`config.mk`:
```
export PLATFORM = asap7
export DESIGN_NAME = regfile_dump
export DESIGN_NICKNAME = d
export VERILOG_FILES = /design/src/rtl/riscv_pkg.sv /design/src/rtl/regfile_dump_fsm.sv /design/src/rtl/regfile_dump.sv
export SDC_FILE = /design/constraint.sdc
export NUM_CORES = 2
export LEC_CHECK = 0
export BUFFER_PORTS_ARGS = -buffer_cell BUFx2_ASAP7_75t_R
export CAP_MARGIN = 15
export CELL_PAD_IN_SITES_DETAIL_PLACEMENT = 0
export CELL_PAD_IN_SITES_GLOBAL_PLACEMENT = 2
export CORE_UTILIZATION = 41
export CORNER = BC
export DETAILED_ROUTE_END_ITERATION = 6
export HOLD_SLACK_MARGIN = 10.0
export PLACE_DENSITY = 0.77
export SYNTH_ARGS = -nofsm -noshare
export SYNTH_HDL_FRONTEND = slang
export SYNTH_SLANG_ARGS = --single-unit
```
`constraint.sdc`:
```
# times in ps, capacitances in fF
create_clock -name clk -period 280 [get_ports clk]
set_clock_uncertainty 20 [all_clocks]
set_input_delay 42 -clock clk [delete_from_list [all_inputs] [get_ports clk]]
set_output_delay 42 -clock clk [all_outputs]
set_load 3 [all_outputs]
```
`src/rtl/riscv_pkg.sv`:
```
// ============================================================================
// Package : riscv_pkg
// Brief   : Shared defaults, address-width helper and dump FSM encoding.
// Rev     : 1.0
// ============================================================================
`default_nettype none

package riscv_pkg;

    localparam int XLEN_DEF = 32;
    localparam int NREG_DEF = 32;

    function automatic int reg_aw(input int nreg);
        return $clog2(nreg);
    endfunction

    typedef enum logic [1:0] {
        IDLE = 2'd0,
        SCAN = 2'd1,
        DONE = 2'd2
    } dump_state_e;

endpackage

`default_nettype wire

```
`src/rtl/regfile_dump_fsm.sv`:
```
// ============================================================================
// Module  : regfile_dump_fsm
// Brief   : Sequences a full register-file readback, one word per accept.
// Rev     : 1.0
// ============================================================================
`default_nettype none

module regfile_dump_fsm
    import riscv_pkg::*;
#(
    parameter int NREG   = NREG_DEF,
    parameter int REG_AW = reg_aw(NREG)
) (
    input  logic              clk,
    input  logic              rst,
    input  logic              dump_start_i,
    input  logic              dump_ready_i,
    output logic              dump_valid_o,
    output logic [REG_AW-1:0] dump_addr_o,
    output logic              dump_busy_o,
    output logic              dump_done_o
);

    localparam logic [REG_AW-1:0] LAST_IDX = REG_AW'(NREG - 1);

    dump_state_e       state_q, state_d;
    logic [REG_AW-1:0] idx_q, idx_d;

    always_ff @(posedge clk or negedge rst) begin
        if (!rst) begin
            state_q <= IDLE;
            idx_q   <= '0;
        end else begin
            state_q <= state_d;
            idx_q   <= idx_d;
        end
    end

    always_comb begin
        state_d      = state_q;
        idx_d        = idx_q;
        dump_valid_o = 1'b0;
        dump_busy_o  = 1'b0;
        dump_done_o  = 1'b0;
        case (state_q)
            IDLE: begin
                if (dump_start_i) begin
                    state_d = SCAN;
                    idx_d   = '0;
                end
            end
            SCAN: begin
                dump_valid_o = 1'b1;
                dump_busy_o  = 1'b1;
                if (dump_ready_i) begin
                    if (idx_q == LAST_IDX) begin
                        state_d = DONE;
                    end else begin
                        idx_d = idx_q + REG_AW'(1);
                    end
                end
            end
            DONE: begin
                dump_busy_o = 1'b1;
                dump_done_o = 1'b1;
                state_d     = IDLE;
                // Park the index at 0 so an idle block shows address 0.
                idx_d       = '0;
            end
            default: begin
                state_d = IDLE;
                idx_d   = '0;
            end
        endcase
    end

    assign dump_addr_o = idx_q;

endmodule

`default_nettype wire

```
`src/rtl/regfile_dump.sv`:
```
// ============================================================================
// Module  : regfile_dump
// Brief   : Two-read/one-write register file (x0 hardwired to zero) with a
//           handshaked full-file dump port. Define REGFILE_BYPASS_EN to
//           forward same-cycle write data onto the read and dump ports.
// Rev     : 1.0
// ============================================================================
`default_nettype none

module regfile_dump
    import riscv_pkg::*;
#(
    parameter int XLEN   = XLEN_DEF,
    parameter int NREG   = NREG_DEF,
    parameter int REG_AW = reg_aw(NREG)
) (
    input  logic              clk,
    input  logic              rst,
    input  logic              we,
    input  logic [REG_AW-1:0] waddr,
    input  logic [XLEN-1:0]   wdata,
    input  logic [REG_AW-1:0] raddr1,
    input  logic [REG_AW-1:0] raddr2,
    output logic [XLEN-1:0]   rdata1,
    output logic [XLEN-1:0]   rdata2,
    input  logic              dump_start,
    output logic              dump_valid,
    input  logic              dump_ready,
    output logic [REG_AW-1:0] dump_addr,
    output logic [XLEN-1:0]   dump_data,
    output logic              dump_busy,
    output logic              dump_done
);

    logic [XLEN-1:0] regs_q [NREG];
    logic [XLEN-1:0] w_arr1, w_arr2, w_arrd;

    always_ff @(posedge clk or negedge rst) begin
        if (!rst) begin
            for (int i = 0; i < NREG; i++) begin
                regs_q[i] <= '0;
            end
        end else if (we && (waddr != '0)) begin
            regs_q[waddr] <= wdata;
        end
    end

    assign w_arr1 = (raddr1    == '0) ? '0 : regs_q[raddr1];
    assign w_arr2 = (raddr2    == '0) ? '0 : regs_q[raddr2];
    assign w_arrd = (dump_addr == '0) ? '0 : regs_q[dump_addr];

`ifdef REGFILE_BYPASS_EN
    assign rdata1    = (we && (waddr == raddr1)    && (raddr1    != '0)) ? wdata : w_arr1;
    assign rdata2    = (we && (waddr == raddr2)    && (raddr2    != '0)) ? wdata : w_arr2;
    assign dump_data = (we && (waddr == dump_addr) && (dump_addr != '0)) ? wdata : w_arrd;
`else
    assign rdata1    = w_arr1;
    assign rdata2    = w_arr2;
    assign dump_data = w_arrd;
`endif

    regfile_dump_fsm #(
        .NREG   (NREG),
        .REG_AW (REG_AW)
    ) u_fsm (
        .clk          (clk),
        .rst          (rst),
        .dump_start_i (dump_start),
        .dump_ready_i (dump_ready),
        .dump_valid_o (dump_valid),
        .dump_addr_o  (dump_addr),
        .dump_busy_o  (dump_busy),
        .dump_done_o  (dump_done)
    );

endmodule

`default_nettype wire

```
After elaboration in Yosys (flattened, before gate mapping) --
Cells that the tools add are included.
Storage, ports and cells: logic and storage cells 87, bits of input ports 52, bits in registers 1031, output and inout port bits 104
Operators by class: eq/ne operators 7, add/subtract/negate cells 1, $lt $le $gt $ge 5, reduce and logical (&&, ||, !) cells 10, bitwise logic cells 4, muxes and demuxes 26
Operators by type and width (count):
- $bwmux W1024 | 1
- $bmux W32 S5 | 3
- $mux W32 | 10
- $demux W32 S5 | 1
- $ge A6 B6 Y1 const B | 4
- $not A5 Y6 | 4
- $logic_not A5 Y1 | 3
- $mux W5 | 3
- $pmux W5 S2 | 1
- $lt A6 B1 Y1 const B | 1
- $mux W2 | 3
- $ne A2 B2 Y1 const B | 3
- $reduce_and A3 Y1 | 2
- $add A5 B1 Y5 const B | 1
- $eq A5 B5 Y1 const B | 1
- $reduce_bool A5 Y1 | 1
- $pmux W2 S2 | 1
- $mux W1 | 3
- $eq A2 B1 Y1 const B | 1
- $eq A2 B2 Y1 const B | 1
- $logic_and A1 B1 Y1 | 2
- $logic_not A2 Y1 | 1
- $ne A2 B1 Y1 const B | 1
- $reduce_or A2 Y1 | 1

Logic depth before layout (Yosys ltp) --
word-level depth 6, depth in mapped cells 9, gate-level depth less buffers 5

Modules after synthesis --
Synthesis repeated with hierarchy kept, for this count alone.
Second synthesis, totals: cell total of the unflattened synthesis 8775, area total of the unflattened synthesis 1075.683 um^2
By module, submodules not included:
- regfile_dump | cells each 8730, sequential area each 376.047 um^2, area an instance 1069.705 um^2, times used 1
- regfile_dump_fsm | cells each 45, sequential area each 2.654 um^2, area an instance 5.978 um^2, times used 1

Least setup slack after synthesis --
No wires, ideal clock.
kind input to output, start point input port raddr1[0], end point output port rdata1[22], stages 8, required time 218.0 ps, slack 14.7 ps, path buffers 4, arrival 203.3 ps, cells stage by stage BUFx3 BUFx3 BUFx3 BUFx2 NAND2x1 OA211x2 OR4x1 AO31x2
Between the ends: longest elaborated chain between the ends 5, elaborated cells on any way between the ends 6, classes of those cells 4 x mux; 1 x bitwise; 1 x reduce/logical
Ends and longest elaborated chain:
- start, declared | RTL line regfile_dump.sv:22 | input logic [REG_AW-1:0] raddr1,
- $not A5 Y6 (not written as such) | RTL line regfile_dump.sv:48 | assign w_arr1 = (raddr1 == '0) ? '0 : regs_q[raddr1];
- $bmux W32 S5 | RTL line regfile_dump.sv:48
- $mux W32 (not written as such) (2 in series) | RTL line regfile_dump.sv:48
- $mux W32 (*) | RTL line regfile_dump.sv:48
- end, declared | RTL line regfile_dump.sv:24 | output logic [XLEN-1:0] rdata1,
Every way passes the cells marked *; elsewhere a longest branch is shown, timed or not. The select of a mux whose other input is x is not followed.

Worst setup path after layout --
start point register u_fsm.idx_q[1] (netlist: u_fsm.dump_addr_o[1]), end point output port dump_data[18]
Between the ends: longest elaborated chain between the ends 5, elaborated cells on any way between the ends 6, classes of those cells 4 x mux; 1 x bitwise; 1 x reduce/logical
Ends and longest elaborated chain:
- start, declared | RTL line regfile_dump_fsm.sv:27 | logic [REG_AW-1:0] idx_q, idx_d;
- start signal, assigned | RTL line regfile_dump_fsm.sv:35 | idx_q <= idx_d;
- $not A5 Y6 (not written as such) | RTL line regfile_dump.sv:50 | assign w_arrd = (dump_addr == '0) ? '0 : regs_q[dump_addr];
- $bmux W32 S5 | RTL line regfile_dump.sv:50
- $mux W32 (not written as such) (2 in series) | RTL line regfile_dump.sv:50
- $mux W32 (*) | RTL line regfile_dump.sv:50
- end, declared | RTL line regfile_dump.sv:30 | output logic [XLEN-1:0] dump_data,
Marks and branches as above.

==> run_results.csv <==
group,metric,value,unit
outcome,status,"finished, violations left",
outcome,violations,"setup timing",
power_and_ir_drop,ir_drop,9.66,mV
sta,hold_slack,23.8,ps
finish,diodes,0,
finish,final_nets,10200,
placement,numPortBuffers,155,
worst_hold_path,holdCritPathClass,"input pin to flop",
setup_path,end_kind,"output port",
setup_path,worstSetupStartpointType,"flop",
finish,design_area,1270,sq um
sta,slew_violations,0,
global_route,grt_max_degree,66,
flow_run,max-cap-violations,0,
global_route,overflow,0,
route,first_pass_iters,5,
setup_path,worst_ep_required_time,218,ps
floorplanning,dieArea,2820,sq um
placement,placed_area,1180,sq um
placement,hpwl,31100,um
clock_tree,cts.sinks,999,
route,vias,99500,
clock_tree,cts_tree,"built",
floorplanning,die_height,53.1,um
setup_path,crit_start,"u_fsm.dump_addr_o[1]",
synthesis,yosys_warnings,1,
sta,fmax,2430,MHz
power_and_ir_drop,powerDensity,23400,nW/um^2
global_route,grt_use_total,18.2,%
sta,setup_viol_count_final,100,
synthesis,synthArstFlopShare,100,%
floorplanning,die_x,53.1,um
global_route,grt_pass1_vias,79600,
global_route,use_m2,40.9,%
sta,final.min_clock_period,412,ps
setup_path,worstPathArrival,350,ps
setup_path,r2r-start,"u_fsm.dump_addr_o[1]",
power_and_ir_drop,p_clk_share,18.0,%
power_and_ir_drop,comb_power_share,54.8,%
route,viasPerCell,9.24,
route,drc,0,
global_route,global_route.usage.m3,36.9,%
worst_hold_path,min-delay-start,"wdata[0]",
placement,preCtsSetupSlack,-55.3,ps
clock_tree,cts.clk_slew.worst_paths,17,ps
floorplanning,num_io_pins,156,
placement,gp_congestion,0.637,
synthesis,synth_cells,8385,
route,wl,45300,um
floorplanning,rows,188,
sta,hold_viol,0,
setup_path,worstSetupPathType,"flop to output port",
setup_path,crit_fanout,15,
sta,slew_headroom,46.0,%
power_and_ir_drop,p_switching,11700,uW
sta,fin_crit_sh,147,%
power_and_ir_drop,p_int,18000,uW
global_route,grt_pass1_wl,59800,um
sta,grt_setup_unrepaired,"yes",
power_and_ir_drop,power.leakage,0.701,uW
synthesis,syn_area_per_cell,0.128,sq um
route,wire_per_inst,4.20,um
global_route,grt-busiest-layer,"M2",
synthesis,syn_area,1070,sq um
route,antenna_left,0,
power_and_ir_drop,swShare,39.4,%
synthesis,synth_seq_area_share,35.4,%
clock_tree,clock_latency,84,ps
sta,layout_setup_ws,-132,ps
synthesis,ys_ff_latch,999,
synthesis,synth_top_flop_cell,"DFFASRHQNx1",
floorplanning,initial_core_util,41.3,%
finish,drive_above_1_share,34.4,%
floorplanning,core,2590,sq um
clock_tree,numCtsBuffers,58,
clock_tree,max-clock-path-buffers,3,
power_and_ir_drop,p_seq_share,27.2,%
setup_path,r2r_slack,2,ps
route,drt-initial-drc-count,3066,
sta,worst_pin_slew,173,ps
synthesis,synth.distinct_cells,40,
clock_tree,h-tree-depth,2,
global_route,grt_use_m4,7.53,%
clock_tree,cts-root-buf,"BUFx16f",
finish,areaGrowthSynthToFinish,18.9,%
-- state kept, by name, indices dropped and copies added (netlist names) --
register / flops
regs_q: 992
u_fsm.dump_addr_o: 5
u_fsm.state_q: 2
-- timing repair --
item,in CTS,in global routing
cloned,6,11
pin swaps,60,68
setup buffers,194,110
setup endpoints to repair,103,102
hold endpoints to repair,1985,0
gates resized for setup,269,122
hold buffers,196,0
-- worst max-delay path, stage by stage (launching register included) --
cell and delay [ps]:
DFFASRHQNx1 44, BUFx3 21, BUFx3 21, AND2x6 22
BUFx6f 16, AOI221x1 32, OA33x2 36, AO221x1 25
BUFx3 17
-- synthesized netlist by cell type (all sizes together), types with 86 or more instances --
library cell	count	area (sq um)
AO21	1358	119
NAND2	1165	102
DFFASRHQN	999	379
BUF	898	68.1
OA211	869	101
NOR2	831	72.8
INV	598	26.3
OA21	453	46.2
AND2	241	21.3
AO221	204	29.7
AND3	165	14.4
OR3	129	11.3
AOI221	95	19.4
AO31	86	20.1
-- metrics by stage --
stage          total power [uW]  util (%)  TNS, ps  instances
6_report                  29700      49.1    -6999      10800
3_5_place_dp              22700      45.6    -3471      10100
3_3_place_gp              22600      45.6    -3540      10100
2_1_floorplan             18600         -        0       9383
4_1_cts                   29100      48.4    -8080      10600
5_1_grt                   30300      49.1    -7701      10800
-- layout make-up --
cell class,count,area [sq um]
tie cells,999,43.7
clock buffers,83,29.3
multi-input cells,5889,598
flip-flops and latches,999,379
clock inverters,25,2.19
repair buffers,1605,177
fillers,13800,1320
inverters,598,26.8
well taps,566,16.5
repair inverters,1,0.0875
-- routing by layer --
| metal | wire length [um] | vias to the layer above |
|---|---|---|
| M1 | - | 31900 |
| M2 | 14700 | 57000 |
| M3 | 21600 | 9697 |
| M4 | 7450 | 903 |
| M5 | 1540 | 29 |
| M6 | 19 | 0 |
| M7 | 0 | - |
-- placed cells by master (no fill, tap or decap), types with 40 or more instances in the layout --
cell type / count
AO21x1: 1358
NAND2x1: 1159
DFFASRHQNx1: 999
TIEHIx1: 999
OA211x2: 869
NOR2x1: 827
BUFx3: 816
INVx1: 583
OA21x2: 453
BUFx6f: 444
BUFx2: 256
AND2x2: 233
AO221x1: 196
AND3x1: 160
OR3x1: 126
AOI221x1: 95
AO31x2: 86
OR4x1: 74
BUFx24: 61
BUFx12f: 61
OA221x2: 40
-- kinds of logic after synthesis --
logic type             Yosys count  share of synthesized area [%]
XOR/XNOR                         2                         0.0300
flip-flops                     999                           35.4
AND/OR/NAND/NOR               2621                           21.6
AO/OA/AOI/OAI                 3266                           34.2
buffers and inverters         1496                           8.82
other                            1                        0.00409
-- worst paths after layout --
check,to,cells past startpoint
max in group asynchronous,regs_q[413],6
max reg2reg,u_fsm.dump_addr_o[1],9
min in group asynchronous,regs_q[810],5
max,dump_data[18],8
min reg2reg,regs_q[806],2
min,regs_q[832],5
-- power groups by stage --
stage / registers, uW / clock network [uW] / logic, uW
2_1_floorplan: 8070 / 0 / 10500
3_3_place_gp: 8260 / 0 / 14400
3_5_place_dp: 8260 / 0 / 14400
4_1_cts: 8070 / 5350 / 15600
5_1_grt: 8140 / 5510 / 16700
6_report: 8080 / 5360 / 16300
Note: power is estimated with default switching activity, not from simulation.
